==> src/rtl/sobol_pkg.sv <==
// Shared definitions for the Sobol sequence generator.
//   state_t   : run-control FSM encoding (IDLE, RUN)
//   MODE_GRAY : mode bit selecting Gray-code ordering of the index
//   MODE_ODD  : mode bit selecting odd indices only (stride 2)
package sobol_pkg;

  typedef enum logic {
    IDLE = 1'b0,
    RUN  = 1'b1
  } state_t;

  localparam int MODE_GRAY = 0;
  localparam int MODE_ODD  = 1;

endpackage

==> src/rtl/sobol_gen_param_if.sv <==
// Sample stream from the generator to its consumer.
//   out_data  : D samples, dimension d at [d*W +: W]
//   out_idx   : sequence index that produced out_data
//   out_valid : out_data/out_idx are valid
//   out_ready : consumer accepts the sample
// Handshake: a sample transfers on a rising edge where out_valid and
// out_ready are both 1. While out_valid=1 and out_ready=0 the source holds
// out_data, out_idx and out_valid stable; out_ready is ignored while
// out_valid=0.
interface sobol_gen_param_if #(
  parameter int W = 6,
  parameter int D = 2
);
  logic [D*W-1:0] out_data;
  logic [W-1:0]   out_idx;
  logic           out_valid;
  logic           out_ready;

  modport master (output out_data, output out_idx, output out_valid, input out_ready);
  modport slave  (input out_data, input out_idx, input out_valid, output out_ready);
endinterface

==> src/rtl/sobol_lane.sv <==
// One Sobol dimension: XOR of the direction numbers selected by the set bits
// of the ordering word g. Purely combinational; the parent registers x.
//   g   : W-bit ordering word (index or its Gray code)
//   dir : W direction numbers, number k at [k*W +: W]
//   x   : W-bit sample
module sobol_lane #(
  parameter int W = 6
) (
  input  logic [W-1:0]   g,
  input  logic [W*W-1:0] dir,
  output logic [W-1:0]   x
);

  always_comb begin
    x = '0;
    for (int k = 0; k < W; k++) begin
      if (g[k]) x = x ^ dir[k*W +: W];
    end
  end

endmodule

==> src/rtl/sobol_gen_param.sv <==
// Parameterised multi-dimensional Sobol sequence generator.
//   clk, rst   : clock, asynchronous active-low reset
//   en         : block enable; low clears the run (config registers kept)
//   start      : load mode/len/dir and begin a run (also restarts a run)
//   mode       : [MODE_GRAY] Gray ordering, [MODE_ODD] odd indices only
//   len        : points per run, 0 = free-running
//   dir        : direction numbers, dim d bit k at [(d*W+k)*W +: W]
//   stream     : sample stream (master side)
//   busy, done : run active; one-cycle pulse on acceptance of the last point
//   dbg_state  : current FSM state
module sobol_gen_param
  import sobol_pkg::*;
#(
  parameter int W = 6,
  parameter int D = 2
) (
  input  logic                 clk,
  input  logic                 rst,
  input  logic                 en,
  input  logic                 start,
  input  logic [1:0]           mode,
  input  logic [W-1:0]         len,
  input  logic [D*W*W-1:0]     dir,
  sobol_gen_param_if.master    stream,
  output logic                 busy,
  output logic                 done,
  output state_t               dbg_state
);

  localparam logic [W-1:0] ONE = W'(1);
  localparam logic [W-1:0] TWO = W'(2);

  state_t             state_q, state_d;
  logic [1:0]         mode_q;
  logic [W-1:0]       len_q;
  logic [D*W*W-1:0]   dir_q;
  logic [W-1:0]       idx_q;
  logic [W-1:0]       cnt_q;
  logic [D*W-1:0]     data_q;
  logic               valid_q;

  logic               accept;
  logic               last;
  logic [W-1:0]       stride;
  logic [W-1:0]       start_idx;
  logic [W-1:0]       sel_idx;
  logic               sel_gray;
  logic [D*W*W-1:0]   sel_dir;
  logic [W-1:0]       g;
  logic [D*W-1:0]     lane_x;

  assign accept    = valid_q & stream.out_ready;
  // cnt_q counts points already accepted, so this acceptance is point cnt_q+1.
  assign last      = (len_q != '0) && ((cnt_q + ONE) == len_q);
  assign stride    = mode_q[MODE_ODD] ? TWO : ONE;
  assign start_idx = mode[MODE_ODD] ? ONE : '0;

  // The lanes always compute the sample that will be registered next: on a
  // start it comes from the incoming config, otherwise from the stored one.
  assign sel_idx  = start ? start_idx : (idx_q + stride);
  assign sel_gray = start ? mode[MODE_GRAY] : mode_q[MODE_GRAY];
  assign sel_dir  = start ? dir : dir_q;
  assign g        = sel_gray ? (sel_idx ^ (sel_idx >> 1)) : sel_idx;

  for (genvar d = 0; d < D; d++) begin : g_lane
    sobol_lane #(.W(W)) u_lane (
      .g   (g),
      .dir (sel_dir[d*W*W +: W*W]),
      .x   (lane_x[d*W +: W])
    );
  end

  always_ff @(posedge clk or negedge rst) begin
    if (!rst) state_q <= IDLE;
    else      state_q <= state_d;
  end

  always_comb begin
    state_d = state_q;
    if (!en)                                         state_d = IDLE;
    else if (start)                                  state_d = RUN;
    else if ((state_q == RUN) && accept && last)     state_d = IDLE;
  end

  always_ff @(posedge clk or negedge rst) begin
    if (!rst) begin
      mode_q  <= '0;
      len_q   <= '0;
      dir_q   <= '0;
      idx_q   <= '0;
      cnt_q   <= '0;
      data_q  <= '0;
      valid_q <= 1'b0;
    end else if (!en) begin
      idx_q   <= '0;
      cnt_q   <= '0;
      data_q  <= '0;
      valid_q <= 1'b0;
    end else if (start) begin
      mode_q  <= mode;
      len_q   <= len;
      dir_q   <= dir;
      idx_q   <= start_idx;
      cnt_q   <= '0;
      data_q  <= lane_x;
      valid_q <= 1'b1;
    end else if (accept) begin
      if (last) begin
        valid_q <= 1'b0;
      end else begin
        idx_q  <= idx_q + stride;
        cnt_q  <= cnt_q + ONE;
        data_q <= lane_x;
      end
    end
  end

  // A restart or a disable in the same cycle swallows the final acceptance.
  assign done      = en & ~start & (state_q == RUN) & accept & last;
  assign busy      = (state_q == RUN);
  assign dbg_state = state_q;

  assign stream.out_data  = data_q;
  assign stream.out_idx   = idx_q;
  assign stream.out_valid = valid_q;

endmodule

==> src/flat_wrapper.sv <==
// flat-port wrapper written by rule: the top's interface ports become plain ports
module sobol_gen_param_flat import sobol_pkg::*;
#(
  parameter int W = 6,
  parameter int D = 2
)
  (clk, rst, en, start, mode, len, dir, busy, done, dbg_state, stream_out_data, stream_out_idx, stream_out_valid, stream_out_ready);
  sobol_gen_param_if #(.W(W), .D(D)) stream_i ();
  input  logic clk;
  input  logic rst;
  input  logic en;
  input  logic start;
  input  logic [1:0] mode;
  input  logic [W-1:0] len;
  input  logic [D*W*W-1:0] dir;
  output logic busy;
  output logic done;
  output state_t dbg_state;
  output wire logic [$bits(stream_i.out_data)-1:0] stream_out_data;
  output wire logic [$bits(stream_i.out_idx)-1:0] stream_out_idx;
  output wire logic [$bits(stream_i.out_valid)-1:0] stream_out_valid;
  input wire logic [$bits(stream_i.out_ready)-1:0] stream_out_ready;
  assign stream_out_data = stream_i.out_data;
  assign stream_out_idx = stream_i.out_idx;
  assign stream_out_valid = stream_i.out_valid;
  assign stream_i.out_ready = stream_out_ready;
  sobol_gen_param #(.W(W), .D(D)) u_core (.clk(clk), .rst(rst), .en(en), .start(start), .mode(mode), .len(len), .dir(dir), .stream(stream_i), .busy(busy), .done(done), .dbg_state(dbg_state));
endmodule
==> config.mk <==
export PLATFORM = ihp-sg13g2
export DESIGN_NAME = sobol_gen_param_flat
export DESIGN_NICKNAME = d
export VERILOG_FILES = /design/src/rtl/sobol_pkg.sv /design/src/rtl/sobol_gen_param_if.sv /design/src/rtl/sobol_lane.sv /design/src/rtl/sobol_gen_param.sv /design/src/flat_wrapper.sv
export SDC_FILE = /design/constraint.sdc
export NUM_CORES = 1
export LEC_CHECK = 0
export BUFFER_PORTS_ARGS = -buffer_cell sg13g2_buf_2
export CAP_MARGIN = 10
export CORE_MARGIN = 20
export CORE_UTILIZATION = 52
export DETAILED_ROUTE_END_ITERATION = 10
export GPL_TIMING_DRIVEN = 0
export HOLD_SLACK_MARGIN = 0.12
export PLACE_DENSITY = 0.79
export SLEW_MARGIN = 20
export SYNTH_ARGS = -nofsm -noshare
export SYNTH_HDL_FRONTEND = slang
export SYNTH_SLANG_ARGS = --single-unit
==> constraint.sdc <==
create_clock -name clk -period 1.4 [get_ports clk]
set_clock_uncertainty 0.05 [all_clocks]
set_input_delay 0.35 -clock clk [delete_from_list [all_inputs] [get_ports clk]]
set_output_delay 0.35 -clock clk [all_outputs]
set_load 0.01 [all_outputs]
## Yosys cells after proc, flatten, opt, wreduce, memory -nomap -nowiden

Index checks and enable logic that the tools add are counted.

| word-level totals | value |
|---|---|
| bits in read-only memories | 0 |
| memory bits (writable) | 0 |
| logic and storage cells | 76 |
| bits of input ports | 85 |
| latch bits | 0 |
| register bits after elaboration | 106 |
| output and inout port bits | 22 |
| memories | 0 |

| operators by class | value |
|---|---|
| multiplexer cells | 37 |
| reduce and logical (&&, ||, !) cells | 7 |
| bitwise operators | 17 |
| multiply operators | 0 |
| order comparisons | 0 |
| shift operators | 0 |
| divide/modulo/power cells | 0 |
| eq/ne operators | 5 |
| add/subtract/negate cells | 2 |

Operators with widths:

| cell | count |
|---|---|
| 6-bit 2-to-1 mux | 22 |
| 72-bit 2-to-1 mux | 1 |
| 6-bit bitwise XOR | 10 |
| 12-bit 2-to-1 mux | 4 |
| 1-bit 2-to-1 mux | 9 |
| 3-bit by 1-bit != test with 1-bit output (second input constant) | 3 |
| 6-bit by 1-bit adder with 6-bit output (second input constant) | 1 |
| 6-bit adder | 1 |
| 6-bit equality test | 1 |
| 2-bit AND reduction | 3 |
| 6-bit nonzero test | 1 |
| 6-bit by 5-bit bitwise XOR with 6-bit output | 1 |
| 1-bit AND | 5 |
| 1-bit logical AND | 3 |
| 3-bit != test (second input constant) | 1 |
| 2-bit 2-to-1 mux | 1 |
| 1-bit inverter | 1 |

## Depth between registers and ports, before layout

Gate-level depths: netlist (run 1).

| depth | value |
|---|---|
| depth after elaboration | 20 |
| gate-level depth with buffers | 10 |
| depth with buffers taken out | 8 |

## Cells and area by module

A second synthesis (run 1) with hierarchy kept.

| unflattened totals | value |
|---|---|
| cell total of the unflattened synthesis | 579 |
| area total of the unflattened synthesis | 11329.1 µm² |

By module, submodules not included:

| module | instances | sequential area each (µm²) | cells an instance | area each (µm²) |
|---|---|---|---|---|
| sobol_gen_param | 1 | 5192.8 | 447 | 9892.1 |
| sobol_lane | 2 | 0.0 | 66 | 718.5 |

## Worst setup path after synthesis (run 1)

OpenSTA, ideal clock, no wires.

| timing path | value |
|---|---|
| path type | register to register |
| start | register u_core.idx_q[1], in the netlist u_core.stream.out_idx[1] |
| end | register u_core.data_q[2], in the netlist u_core.stream.out_data[2] |
| slack | -0.125 ns |
| path buffers | 2 |
| clock period less this slack | 1.525 ns |
| arrival | 1.348 ns |
| required time | 1.223 ns |
| stages on the path, launching flop included | 11 |
| setup time | 0.127 ns |
| path through | dfrbpq_1 > buf_8 > o21ai_1 > buf_8 > and3_1 > nor4_2 > nand2_1 > xor2_1 > xnor2_1 > xnor2_1 > o21ai_1 |

| on the way | value |
|---|---|
| word-level cells in the longest chain between the ends | 19 |

RTL lines:

| item | RTL line | text |
|---|---|---|
| start, declared | sobol_gen_param.sv:37 | `logic [W-1:0] idx_q;` |
| start signal, assigned | sobol_gen_param.sv:103 | `idx_q <= start_idx;` |
| start signal, assigned | sobol_gen_param.sv:111 | `idx_q <= idx_q + stride;` |
| 6-bit adder (*) | sobol_gen_param.sv:60 | `assign sel_idx = start ? start_idx : (idx_q + stride);` |
| 6-bit 2-to-1 mux (*) | sobol_gen_param.sv:60 |  |
| 6-bit by 5-bit bitwise XOR with 6-bit output | sobol_gen_param.sv:63 | `assign g = sel_gray ? (sel_idx ^ (sel_idx >> 1)) : sel_idx;` |
| 6-bit 2-to-1 mux (*) | sobol_gen_param.sv:63 |  |
| 6-bit 2-to-1 mux | sobol_lane.sv:17 | `if (g[k]) x = x ^ dir[k*W +: W];` |
| 6-bit bitwise XOR | sobol_lane.sv:17 |  |
| 6-bit 2-to-1 mux | sobol_lane.sv:17 |  |
| 6-bit bitwise XOR | sobol_lane.sv:17 |  |
| [3 not listed] | -- |  |
| 6-bit bitwise XOR | sobol_lane.sv:17 |  |
| 6-bit 2-to-1 mux | sobol_lane.sv:17 |  |
| 6-bit bitwise XOR | sobol_lane.sv:17 |  |
| 6-bit 2-to-1 mux (*) | sobol_lane.sv:17 |  |
| 12-bit 2-to-1 mux | sobol_gen_param.sv:108 | `if (last) begin` |
| 12-bit 2-to-1 mux | sobol_gen_param.sv:107 | `end else if (accept) begin` |
| 12-bit 2-to-1 mux (*) | sobol_gen_param.sv:99 | `end else if (start) begin` |
| 12-bit 2-to-1 mux (*) | sobol_gen_param.sv:94 | `end else if (!en) begin` |
| end signal, assigned | sobol_gen_param.sv:105 | `data_q <= lane_x;` |
| end signal, assigned | sobol_gen_param.sv:113 | `data_q <= lane_x;` |
| end, declared | sobol_gen_param.sv:39 | `logic [D*W-1:0] data_q;` |

Mark *: on every way between the ends. The rest lies on a longest branch, timed or not. The select of a mux whose other input is x is not followed.
A chain may end at the register's enable or synchronous reset.

## Worst setup path after layout (run 1)

| timing path | value |
|---|---|
| start | register u_core.len_q[5] |
| end | output port done |

| on the way | value |
|---|---|
| word-level cells in the longest chain between the ends | 3 |
| elaborated cells on any way between the ends | 4 |
| those cells by class | eq/ne (1); bitwise (1); reduce/logical (2) |

RTL lines:

| item | RTL line | text |
|---|---|---|
| start, declared | sobol_gen_param.sv:35 | `logic [W-1:0] len_q;` |
| start signal, assigned | sobol_gen_param.sv:101 | `len_q <= len;` |
| 6-bit equality test or 6-bit nonzero test (tied branches) | sobol_gen_param.sv:54 | `assign last = (len_q != '0) && ((cnt_q + ONE) == len_q);` |
| 1-bit logical AND (*) | sobol_gen_param.sv:54 |  |
| 1-bit AND (*) | sobol_gen_param.sv:119 | `assign done = en & ~start & (state_q == RUN) & accept & last;` |
| end, declared | flat_wrapper.sv:17 | `output logic done;` |

Mark *: on every way between the ends. The rest lies on a longest branch, timed or not.

==> results.py, run 1 <==
metrics = {
    "run_status": {
        "status": "finished, violations left",
        "violations": "max-fanout violations, negative setup slack",
    },
    "pwr": {
        "vdd_drop_max_uv": 9160,
        "p_total_w": 0.00860,
        "power_density_mw_per_mm2": 592,
        "leakage_nw": 498,
    },
    "routing": {
        "wl_mm": 29.2,
        "route.metal3.wl_mm": 11.6,
        "vias": 5830,
        "first_iter_violations": 494,
        "wl_metal4_mm": 2.67,
        "metal2Wirelength_mm": 14.8,
        "post_drt_wl_per_cell_um": 33.5,
        "drt_first_pass_iters": 5,
        "routed.top_layer": "Metal5",
        "ant_nets": 0,
        "via_per_inst": 6.70,
        "drc": 0,
    },
    "sta": {
        "fin_crit_sh": 1.40,
        "relSlewSlack": 0.875,
        "timing.final.hold_violations": 0,
        "setup_viol": 26,
        "worst_pin_slew_ns": 0.313,
        "rsz0062_at_grt": "yes",
        "layout_min_cycle_time_ns": 1.96,
        "fmax_mhz": 511,
        "fin_ws_ns": -0.556,
        "drv_fanout": 1,
        "slew_viol_final": 0,
        "fin_hold_ws_ns": 0.188,
    },
    "global_route": {
        "grt_pass1_wl_mm": 42.2,
        "grt_usage": 0.113,
        "grt_pass1_vias": 5678,
        "grt_overflow_total": 0,
        "grt_antenna_before_repair": 0,
        "grt_max_degree": 17,
    },
    "synthesis": {
        "synth.avg_cell_area_um2": 18.0,
        "ys_ff_latch": 106,
        "ys_types": 36,
        "yosysWarnings": 1,
        "synthCells": 606,
        "synth.net_count": 691,
        "seq_area_frac_synth": 0.475,
        "netlist_area_mm2": 0.0109,
    },
    "finish": {
        "nNetsFinal": 942,
        "n_antenna_cell": 0,
        "syn_to_final_growth_pct": 32.9,
        "drive_above_1_share": 0.289,
        "n_fill_cell": 773,
    },
    "clocking": {
        "cts.reportedPaths.clkPinSlew_ns": 0.03,
        "htree_levels": 4,
        "clockBufferDepth": 2,
        "cts-root-buf": "buf_8",
        "cts_tree": "built",
        "cts.sinks": 106,
        "cts_buffers": 17,
        "insertion_delay_ns": 0.31,
    },
    "floorplanning": {
        "io-pin-count": 107,
        "initial_core_util": 0.541,
        "fp.dieH_um": 185,
        "die_w_um": 185,
        "rows": 37,
        "die_area_mm2": 0.0342,
        "tap-cell-count": 0,
        "fp.coreArea_mm2": 0.0202,
    },
    "min_path": {
        "min_path_type": "input pin to register",
    },
    "critical_path": {
        "worst_ep_arrival_time_ns": 1.56,
        "critPathKind": "register to output port",
        "worstSetupStartpointType": "register",
        "critPathCaptureType": "output port",
        "worstPathMaxFanout": 3,
        "required_ns": 1.00,
    },
    "run": {
        "max-cap-violations": 0,
    },
    "placement": {
        "numPortBuffers": 104,
        "gp_congestion": 0.524,
        "dpl.hpwl_mm": 20.0,
    },
}
## path summary, 6_finish.rpt
kind                                                       start                               endpoint  slack (ns)  cells past startpoint
max reg2reg                          u_core.len_q[5]$_DFFE_PN0P_                u_core.busy$_DFFE_PN0P_       -0.51                     18
min reg2reg                u_core.stream.out_data[6]$_DFFE_PN0P_  u_core.stream.out_data[6]$_DFFE_PN0P_        0.25                      2
max                                  u_core.len_q[5]$_DFFE_PN0P_                                   done       -0.56                      9
min in group asynchronous                                    rst           u_core.dir_q[32]$_DFFE_PN0P_        0.58                      3
min                                                      dir[51]           u_core.dir_q[51]$_DFFE_PN0P_        0.19                      2
max in group asynchronous                                    rst            u_core.cnt_q[5]$_DFFE_PN0P_        0.11                      5
## final cells by class
class	instances	area, um^2	share of cell area
Clock inverter	6	32.7	0.00225
Timing Repair Buffer	236	2430	0.167
Buffer	33	479	0.0330
Multi-Input combinational cell	435	5410	0.372
Inverter	28	161	0.0111
Clock buffer	26	815	0.0561
Sequential cell	106	5210	0.359
## cell usage after synthesis (all sizes together)
library cell | count | area [um^2]
nand3b | 4 | 50.8
mux2 | 90 | 1630
nand3 | 14 | 127
nor2b | 12 | 112
or3 | 2 | 27.2
xnor2 | 53 | 769
or2 | 1 | 9.07
o21ai | 33 | 299
xor2 | 23 | 334
buf | 37 | 399
nor2 | 25 | 185
nor3 | 21 | 205
nand4 | 4 | 43.5
and3 | 4 | 50.8
and4 | 2 | 29.0
dfrbpq | 106 | 5190
and2 | 11 | 99.8
nor4 | 7 | 98.0
a21oi | 23 | 209
inv | 28 | 154
a21o | 4 | 50.8
a22oi | 4 | 43.4
nand2 | 81 | 588
a221oi | 11 | 160
nand2b | 6 | 59.9
## registers in the layout, indices dropped and copies added (netlist names)
register and count:
u_core.len_q 6, u_core.stream.out_valid 1, u_core.cnt_q 6, u_core.dir_q 72, u_core.busy 1, u_core.stream.out_idx 6, u_core.mode_q 2, u_core.stream.out_data 12
## cells by family (layout without fill, tap and decap cells)
group	after synthesis	count (layout)	synth area share
multiplexers	90	90	0.150
AO/OA/AOI/OAI	75	75	0.0697
flip-flops	106	106	0.475
XOR/XNOR	76	76	0.101
buffers and inverters	65	329	0.0506
AND/OR/NAND/NOR	194	194	0.154
## what timing repair did
action / CTS / global route
setup endpoints to repair: 105 / 89
hold buffers: 0 / 0
hold endpoints to repair: 0 / 0
setup buffers: 83 / 14
pin swaps: 47 / 16
gates resized for setup: 121 / 13
## power by group
part	internal [W]	switching, W
Combinational	0.000621	0.000559
Sequential	0.00453	0.000173
Clock	0.00180	0.000913
Total	0.00695	0.00164
## placed cells by master (no fill, tap or decap), types with 5 or more instances in the layout
cell,synthesis,layout
buf_16,0,19
xnor2_1,53,53
nand2_2,0,10
inv_1,27,31
nand3_1,14,14
nand2_1,81,71
mux2_1,89,89
nor2_2,1,7
nor3_2,2,19
nor2_1,24,18
a221oi_1,11,11
xor2_1,23,23
o21ai_1,33,33
dfrbpq_1,106,96
buf_2,3,122
buf_1,23,108
nand2b_1,5,5
buf_4,6,13
and2_1,11,9
a21oi_1,23,21
buf_8,5,33
nor2b_1,11,8
dfrbpq_2,0,10
## routing by layer
| metal | GRT usage | vias up |
|---|---|---|
| Metal5 | 0 | - |
| Metal4 | 0.00847 | 10 |
| Metal1 | - | 2672 |
| Metal3 | 0.162 | 420 |
| Metal2 | 0.297 | 2728 |
## stage by stage
step	setup WS [ns]	utilization	cell area, um^2	std cells	setup TNS, ns
finish	-0.556	0.719	14500	870	-9.23
global route	-0.668	0.719	14500	870	-11.90
CTS	-0.448	0.713	14400	862	-7.43
detailed placement	-1.11	0.613	12400	761	-87.92
global placement	-0.545	0.594	12000	710	-77.49
floorplan	-0.0417	-	11100	606	-0.491
## worst max-delay path: stages, from the launching register on
cell	delay, ns
dfrbpq_2	0.20
xnor2_1	0.12
buf_1	0.11
nand4_1	0.14
o21ai_1	0.08
and4_1	0.20
nand3_1	0.11
buf_1	0.10
nor3_2	0.09
buf_2	0.11
No activity file was read; power rests on OpenSTA's default activity.
==> run 2, diff against run 1 <==
--- a/config.mk
+++ b/config.mk
@@ -5,10 +5,11 @@
 export SDC_FILE = /design/constraint.sdc
 export NUM_CORES = 1
 export LEC_CHECK = 0
+export ABC_AREA = 1
 export BUFFER_PORTS_ARGS = -buffer_cell sg13g2_buf_2
 export CAP_MARGIN = 10
 export CORE_MARGIN = 20
-export CORE_UTILIZATION = 52
+export CORE_UTILIZATION = 53
 export DETAILED_ROUTE_END_ITERATION = 10
 export GPL_TIMING_DRIVEN = 0
 export HOLD_SLACK_MARGIN = 0.12
@@ -16,4 +17,5 @@
 export SLEW_MARGIN = 20
 export SYNTH_ARGS = -nofsm -noshare
 export SYNTH_HDL_FRONTEND = slang
+export SYNTH_HIERARCHICAL = 1
 export SYNTH_SLANG_ARGS = --single-unit
==> results.py, run 2 <==
metrics = {
    "run_status": {
        "status": "finished, violations left",
        "violations": "max-fanout violations, negative setup slack",
    },
    "finish": {
        "syn_to_final_growth_pct": 27.4,
        "n_antenna_cell": 0,
        "n_fill_cell": 1082,
        "instances_no_fill": 1195,
        "final_common_cell": "nand2_1",
        "drive_above_1_share": 0.252,
        "layout_common_cells": "nand2_1, buf_2, buf_1",
        "nNetsFinal": 1267,
        "fin_util": 0.700,
        "largest_register": "u_core/dir_q",
        "largest_reg_flops": 72,
    },
    "routing": {
        "post_drt_wl_per_cell_um": 26.2,
        "vias": 7133,
        "ant_nets": 0,
        "first_iter_violations": 585,
        "wl_mm": 31.3,
        "via_per_inst": 5.97,
        "drt_first_pass_iters": 5,
        "drc": 0,
    },
    "sta": {
        "fin_ws_ns": -0.640,
        "worst_pin_slew_ns": 0.279,
        "setup_viol": 27,
        "relSlewSlack": 0.889,
        "rsz0062_at_grt": "yes",
        "layout_min_cycle_time_ns": 2.04,
        "fin_crit_sh": 1.46,
        "timing.final.hold_violations": 0,
        "fmax_mhz": 490,
        "slew_viol_final": 0,
        "drv_fanout": 1,
    },
    "synthesis": {
        "seq_area_frac_synth": 0.422,
        "yosysTopAreaCell": "dfrbpq_1",
        "synthTopCellsByArea": "dfrbpq_1, nand2_1, o21ai_1, a21oi_1, nor2_1",
        "ys_ff_latch": 106,
        "netlist_area_mm2": 0.0123,
        "synthCells": 937,
        "ys_types": 25,
        "ys.flop_type": "dfrbpq_1",
        "synth.top_cells.by_count": "nand2_1, dfrbpq_1, inv_1, nor2_1, o21ai_1",
        "synth.most_common_cell": "nand2_1",
        "netlist.area_leader.share": 0.422,
        "synth.avg_cell_area_um2": 13.1,
        "yosysWarnings": 6,
        "synth.net_count": 1022,
    },
    "global_route": {
        "grt_usage": 0.110,
        "grt_pass1_wl_mm": 46.6,
        "grt_antenna_before_repair": 0,
        "grt_overflow_total": 0,
        "grt_pass1_vias": 7056,
        "grt_max_degree": 17,
    },
    "clocking": {
        "cts_buffers": 17,
        "insertion_delay_ns": 0.31,
        "cts-root-buf": "buf_8",
        "clockBufferDepth": 2,
        "htree_levels": 4,
        "ctsHoldBuffers": 0,
        "cts.reportedPaths.clkPinSlew_ns": 0.03,
        "cts_tree": "built",
        "cts.sinks": 106,
    },
    "floorplanning": {
        "fp.dieH_um": 192,
        "tap-cell-count": 0,
        "rows": 39,
        "fp.coreArea_mm2": 0.0224,
        "initial_core_util": 0.550,
        "die_area_mm2": 0.0370,
        "io-pin-count": 107,
        "die_w_um": 192,
    },
    "critical_path": {
        "r2r_slack_ns": -0.64,
        "required_ns": 1.54,
        "critPathCaptureType": "register",
        "critPathSlowestCell": "dfrbpq_2",
        "r2r_cells": 21,
        "crit_start": "u_core/cnt_q[0]$_DFFE_PN0P_",
        "worstSetupStartpointType": "register",
        "slowest_delay_ns": 0.20,
        "r2r-end": "u_core/stream.out_data[5]$_DFFE_PN0P_",
        "worstPathMaxFanout": 8,
        "worst_ep_arrival_time_ns": 2.18,
        "crit_chain": "nand2_2 > nor2_2 > buf_2 > inv_2 > nand2_2 > nand2_2 > xnor2_1 > nor2_2 > nand3_1 > buf_4 > buf_8 > buf_8 > buf_8 > buf_16 > nand2_2 > buf_8 > buf_2 > buf_8 > buf_16 > nand3_1 > nand2_2",
        "worstSetupEndpoint": "u_core/stream.out_data[5]$_DFFE_PN0P_",
        "critPathKind": "register to register",
        "crit-reg2reg-launch": "u_core/cnt_q[0]$_DFFE_PN0P_",
    },
    "min_path": {
        "min_path_type": "input pin to register",
    },
    "pwr": {
        "power_density_mw_per_mm2": 565,
        "p_total_w": 0.00885,
        "vdd_drop_max_uv": 14000,
        "leakage_nw": 528,
    },
    "placement": {
        "numPortBuffers": 105,
        "dp_cells": 1115,
        "gp_congestion": 0.498,
        "dpl.hpwl_mm": 22.2,
    },
    "run": {
        "max-cap-violations": 0,
    },
}
[run 2: cell types whose count changed in the layout (fill, tap and decap cells not counted), sizes merged, moves of 8 or more]
cell	delta
nand2	+207
o21ai	+45
nor3	-16
and2	-10
mux2	-86
nand3b	+8
a21oi	+53
nand3	+29
a221oi	-11
nor2	+65
nor2b	-11
inv	+77
xnor2	-11
[run 2: logic make-up (layout without fill, tap and decap cells)]
kind of cell,after synthesis,count (layout),synth area share
flip-flops,106,106,0.422
AND/OR/NAND/NOR,449,449,0.296
multiplexers,4,4,0.00590
buffers and inverters,152,410,0.0778
AO/OA/AOI/OAI,156,156,0.116
XOR/XNOR,70,70,0.0826
[run 2: through the flow]
step                      TNS, ns  setup slack, ns  cell area [um^2]  hold WS, ns
final                      -15.16           -0.640             15700        0.176
after global routing       -17.46           -0.732             15700        0.132
after CTS                  -10.05           -0.553             15300        0.164
after detailed placement   -48.45            -1.33             13800        0.231
after global placement     -89.21            -1.55             13300        0.227
after floorplan            -10.40           -0.867             12300        0.218
[run 2: cell type report]
type,instances,area (um^2),area share
timing repair buffer,228,2260,0.144
clock inverter,6,32.7,0.00209
clock buffer,26,815,0.0520
multi-input combinational,679,6360,0.406
buffer,45,396,0.0253
sequential,106,5200,0.332
inverter,105,593,0.0379
[run 2: report_power, final]
| group | internal [W] | switching [W] |
|---|---|---|
| Clock | 0.00180 | 0.000967 |
| Sequential | 0.00452 | 0.000127 |
| Combinational | 0.000591 | 0.000849 |
[run 2: how the worst min path moves through the flow]
stage	startpoint	to	depth (start not counted)
after global placement	u_core/dir_q[24]$_DFFE_PN0P_	u_core/dir_q[24]$_DFFE_PN0P_	2
after detailed placement	u_core/dir_q[56]$_DFFE_PN0P_	u_core/dir_q[56]$_DFFE_PN0P_	2
final	dir[23]	u_core/dir_q[23]$_DFFE_PN0P_	3
after CTS	dir[53]	u_core/dir_q[53]$_DFFE_PN0P_	3
after global routing	dir[31]	u_core/dir_q[31]$_DFFE_PN0P_	3
after floorplan	u_core/dir_q[0]$_DFFE_PN0P_	u_core/dir_q[0]$_DFFE_PN0P_	2
[run 2: metal layers]
metal   up-vias  share of wire  global-route usage  wire (um)
Metal5        -         0.0018                   0         55
Metal4       11          0.090              0.0107       2820
Metal3      389           0.41               0.164      13000
Metal2     3207           0.49               0.279      15500
Metal1     3526              -                   -          -
[run 2: what timing repair did]
| item | CTS | global route |
|---|---|---|
| setup buffers | 38 | 24 |
| hold endpoints to repair | 0 | 0 |
| endpoints found under the setup margin | 77 | 75 |
| resized for setup | 76 | 71 |
| pin swaps | 39 | 47 |
[run 2: critical path: cells and delay by family (launching register included)]
kind | cells | cell delay [ns]
buffers and inverters | 11 | 0.84
XOR/XNOR | 1 | 0.13
AND/OR/NAND/NOR | 9 | 0.70
flip-flops | 1 | 0.20
==> run 3, diff against run 2 <==
--- a/config.mk
+++ b/config.mk
@@ -5,15 +5,14 @@
 export SDC_FILE = /design/constraint.sdc
 export NUM_CORES = 1
 export LEC_CHECK = 0
-export ABC_AREA = 1
 export BUFFER_PORTS_ARGS = -buffer_cell sg13g2_buf_2
 export CAP_MARGIN = 10
 export CORE_MARGIN = 20
-export CORE_UTILIZATION = 53
+export CORE_UTILIZATION = 52
 export DETAILED_ROUTE_END_ITERATION = 10
 export GPL_TIMING_DRIVEN = 0
 export HOLD_SLACK_MARGIN = 0.12
-export PLACE_DENSITY = 0.79
+export PLACE_DENSITY = 0.78
 export SLEW_MARGIN = 20
 export SYNTH_ARGS = -nofsm -noshare
 export SYNTH_HDL_FRONTEND = slang
==> results.py, run 3 <==
metrics = {
    "critical_path": {
        "worstSetupEndpoint": "done",
        "r2r-end": "u_core/stream.out_data[5]$_DFFE_PN0P_",
        "worstPathMaxFanout": 7,
        "critPathKind": "register to output port",
        "worstSetupStartpointType": "register",
        "crit-reg2reg-launch": "u_core/stream.out_idx[2]$_DFFE_PN0P_",
        "critPathCaptureType": "output port",
        "r2r_slack_ns": -0.52,
        "worst_ep_arrival_time_ns": 1.54,
        "r2r_cells": 14,
        "crit_start": "u_core/cnt_q[0]$_DFFE_PN0P_",
        "required_ns": 1.00,
    },
    "finish": {
        "seq_area_mm2": 0.00521,
        "final_common_cell": "mux2_1",
        "largest_reg_flops": 72,
        "n_fill_cell": 964,
        "multi_input_area_mm2": 0.00585,
        "largest_register": "u_core/dir_q",
        "n_antenna_cell": 0,
        "syn_to_final_growth_pct": 24.2,
        "fin_util": 0.665,
        "nNetsFinal": 881,
        "layout_common_cells": "mux2_1, buf_2, buf_1",
        "drive_above_1_share": 0.254,
        "final_cell_area_mm2": 0.0141,
    },
    "pwr": {
        "intPower_w": 0.00689,
        "comb_power_share": 0.130,
        "netSwitchingPower_w": 0.00150,
        "power_frac_seq": 0.559,
        "leakage_nw": 561,
        "p_sw_frac": 0.179,
        "vdd_drop_max_uv": 12500,
        "power_frac_clock": 0.311,
        "power_density_mw_per_mm2": 596,
    },
    "floorplanning": {
        "die_area_mm2": 0.0352,
        "initial_core_util": 0.535,
        "die_w_um": 188,
        "fp.coreArea_mm2": 0.0212,
        "fp.dieH_um": 188,
        "tap-cell-count": 0,
        "rows": 38,
        "io-pin-count": 107,
    },
    "routing": {
        "route.metal3.wl_mm": 10.5,
        "wl_metal4_um": 853,
        "ant_nets": 0,
        "wl_mm": 24.8,
        "first_iter_violations": 269,
        "post_drt_wl_per_cell_um": 30.9,
        "via_per_inst": 6.23,
        "drt_first_pass_iters": 4,
        "drc": 0,
        "metal2Wirelength_mm": 13.4,
        "vias": 4985,
    },
    "synthesis": {
        "synth.top_cells.by_count": "mux2_1, dfrbpq_1, nand2_1, xnor2_1, buf_1",
        "synth.net_count": 664,
        "synthCells": 579,
        "ys_ff_latch": 106,
        "yosysTopAreaCell": "dfrbpq_1",
        "ys.flop_type": "dfrbpq_1",
        "netlist_area_mm2": 0.0113,
        "synth.avg_cell_area_um2": 19.6,
        "netlist.area_leader.share": 0.458,
        "synth.most_common_cell": "mux2_1",
        "ys_types": 34,
        "seq_area_frac_synth": 0.458,
        "yosysWarnings": 6,
        "synthTopCellsByArea": "dfrbpq_1, mux2_1, xnor2_1, nand2_1, buf_1",
    },
    "min_path": {
        "min_path_type": "input pin to register",
    },
    "placement": {
        "dpl.hpwl_mm": 19.3,
        "place_area_mm2": 0.0128,
        "numPortBuffers": 104,
        "gp_congestion": 0.538,
    },
    "clocking": {
        "ctsHoldBuffers": 0,
        "cts_tree": "built",
        "clockBufferDepth": 2,
        "htree_levels": 4,
        "cts.reportedPaths.clkPinSlew_ns": 0.03,
        "insertion_delay_ns": 0.30,
        "cts.sinks": 106,
        "cts_buffers": 17,
        "cts-root-buf": "buf_8",
    },
    "sta": {
        "slew_viol_final": 0,
        "relSlewSlack": 0.894,
        "timing.final.hold_violations": 0,
        "fin_ws_ns": -0.542,
        "fmax_mhz": 515,
        "setup_viol": 27,
        "drv_fanout": 1,
        "layout_min_cycle_time_ns": 1.94,
        "fin_crit_sh": 1.39,
        "rsz0062_at_grt": "yes",
        "worst_pin_slew_ns": 0.266,
    },
    "run_status": {
        "violations": "max-fanout violations, negative setup slack",
        "status": "finished, violations left",
    },
    "global_route": {
        "grt_usage": 0.0945,
        "grt_max_degree": 17,
        "grt_antenna_before_repair": 0,
        "grt_overflow_total": 0,
        "grt_pass1_wl_mm": 37.5,
        "grt_pass1_vias": 5278,
    },
    "run": {
        "max-cap-violations": 0,
    },
}
run 3: cell count changes after synthesis, sizes merged, moves of 14 or more:
cell | previous run | this run
a21oi | 76 | 19
and2 | 1 | 22
inv | 105 | 8
mux2 | 4 | 166
nand2 | 288 | 86
nand3 | 43 | 6
nor2 | 90 | 10
o21ai | 78 | 13
xnor2 | 42 | 56
xor2 | 28 | 12
run 3: worst max-delay path: stages (launching register included):
cell and delay, ns:
dfrbpq_2 0.20, buf_8 0.08, and3_2 0.18, xnor2_1 0.12, a21oi_2 0.08, nor4_2 0.18
and2_2 0.16, nand2_2 0.05, nor3_2 0.10, buf_2 0.11
run 3: cells by family after synthesis:
logic type / synth area share
buf+inv: 0.0346
compound gates: 0.0357
xor+xnor: 0.0871
simple gates: 0.118
mux: 0.266
flops: 0.458
run 3: layout make-up:
type	instances	area share
clock buffer	17	0.0533
inverter	8	0.00309
sequential	106	0.370
buffer	29	0.0188
multi-input combinational	428	0.416
clock inverter	6	0.00232
timing repair buffer	206	0.137
run 3: layer usage:
layer   global-route usage  up-vias  share of wire
Metal1                   -     2501              -
Metal2               0.242     2353           0.54
Metal3               0.144      129           0.42
Metal4             0.00340        2          0.034
Metal5                   0        -        0.00085
run 3: timing repair:
action,in CTS,in global routing
setup buffers,23,35
gates cloned,0,0
pin swaps,28,35
endpoints found under the setup margin,27,62
resized for setup,50,20
run 3: worst min-delay path by stage:
| stage | from | end | depth (start not counted) |
|---|---|---|---|
| 4_1_cts | dir[6] | u_core/dir_q[6]$_DFFE_PN0P_ | 2 |
| 3_5_place_dp | u_core/dir_q[66]$_DFFE_PN0P_ | u_core/dir_q[66]$_DFFE_PN0P_ | 1 |
| 3_3_place_gp | u_core/mode_q[1]$_DFFE_PN0P_ | u_core/mode_q[1]$_DFFE_PN0P_ | 2 |
| 5_1_grt | dir[16] | u_core/dir_q[16]$_DFFE_PN0P_ | 2 |
| 6_report | len[3] | u_core/len_q[3]$_DFFE_PN0P_ | 2 |
| 2_1_floorplan | u_core/mode_q[1]$_DFFE_PN0P_ | u_core/mode_q[1]$_DFFE_PN0P_ | 2 |
run 3: through the flow:
step | TNS [ns] | power, W | std cells | hold WS, ns | setup slack, ns
finish | -8.81 | 0.00839 | 800 | 0.194 | -0.542
global route | -11.36 | 0.00867 | 800 | 0.150 | -0.634
CTS | -9.31 | 0.00842 | 777 | 0.165 | -0.579
detailed placement | -34.10 | 0.00575 | 739 | 0.259 | -0.983
global placement | -78.94 | 0.00567 | 683 | 0.248 | -0.936
floorplan | -7.86 | 0.00536 | 579 | 0.229 | -0.638
run 3: power by group through the flow:
stage	clock network, W	logic (W)	registers, W
after floorplan	0	0.000684	0.00467
after global placement	0	0.000963	0.00471
after detailed placement	0	0.00104	0.00472
after CTS	0.00265	0.00108	0.00469
after global routing	0.00277	0.00119	0.00471
final	0.00261	0.00109	0.00469
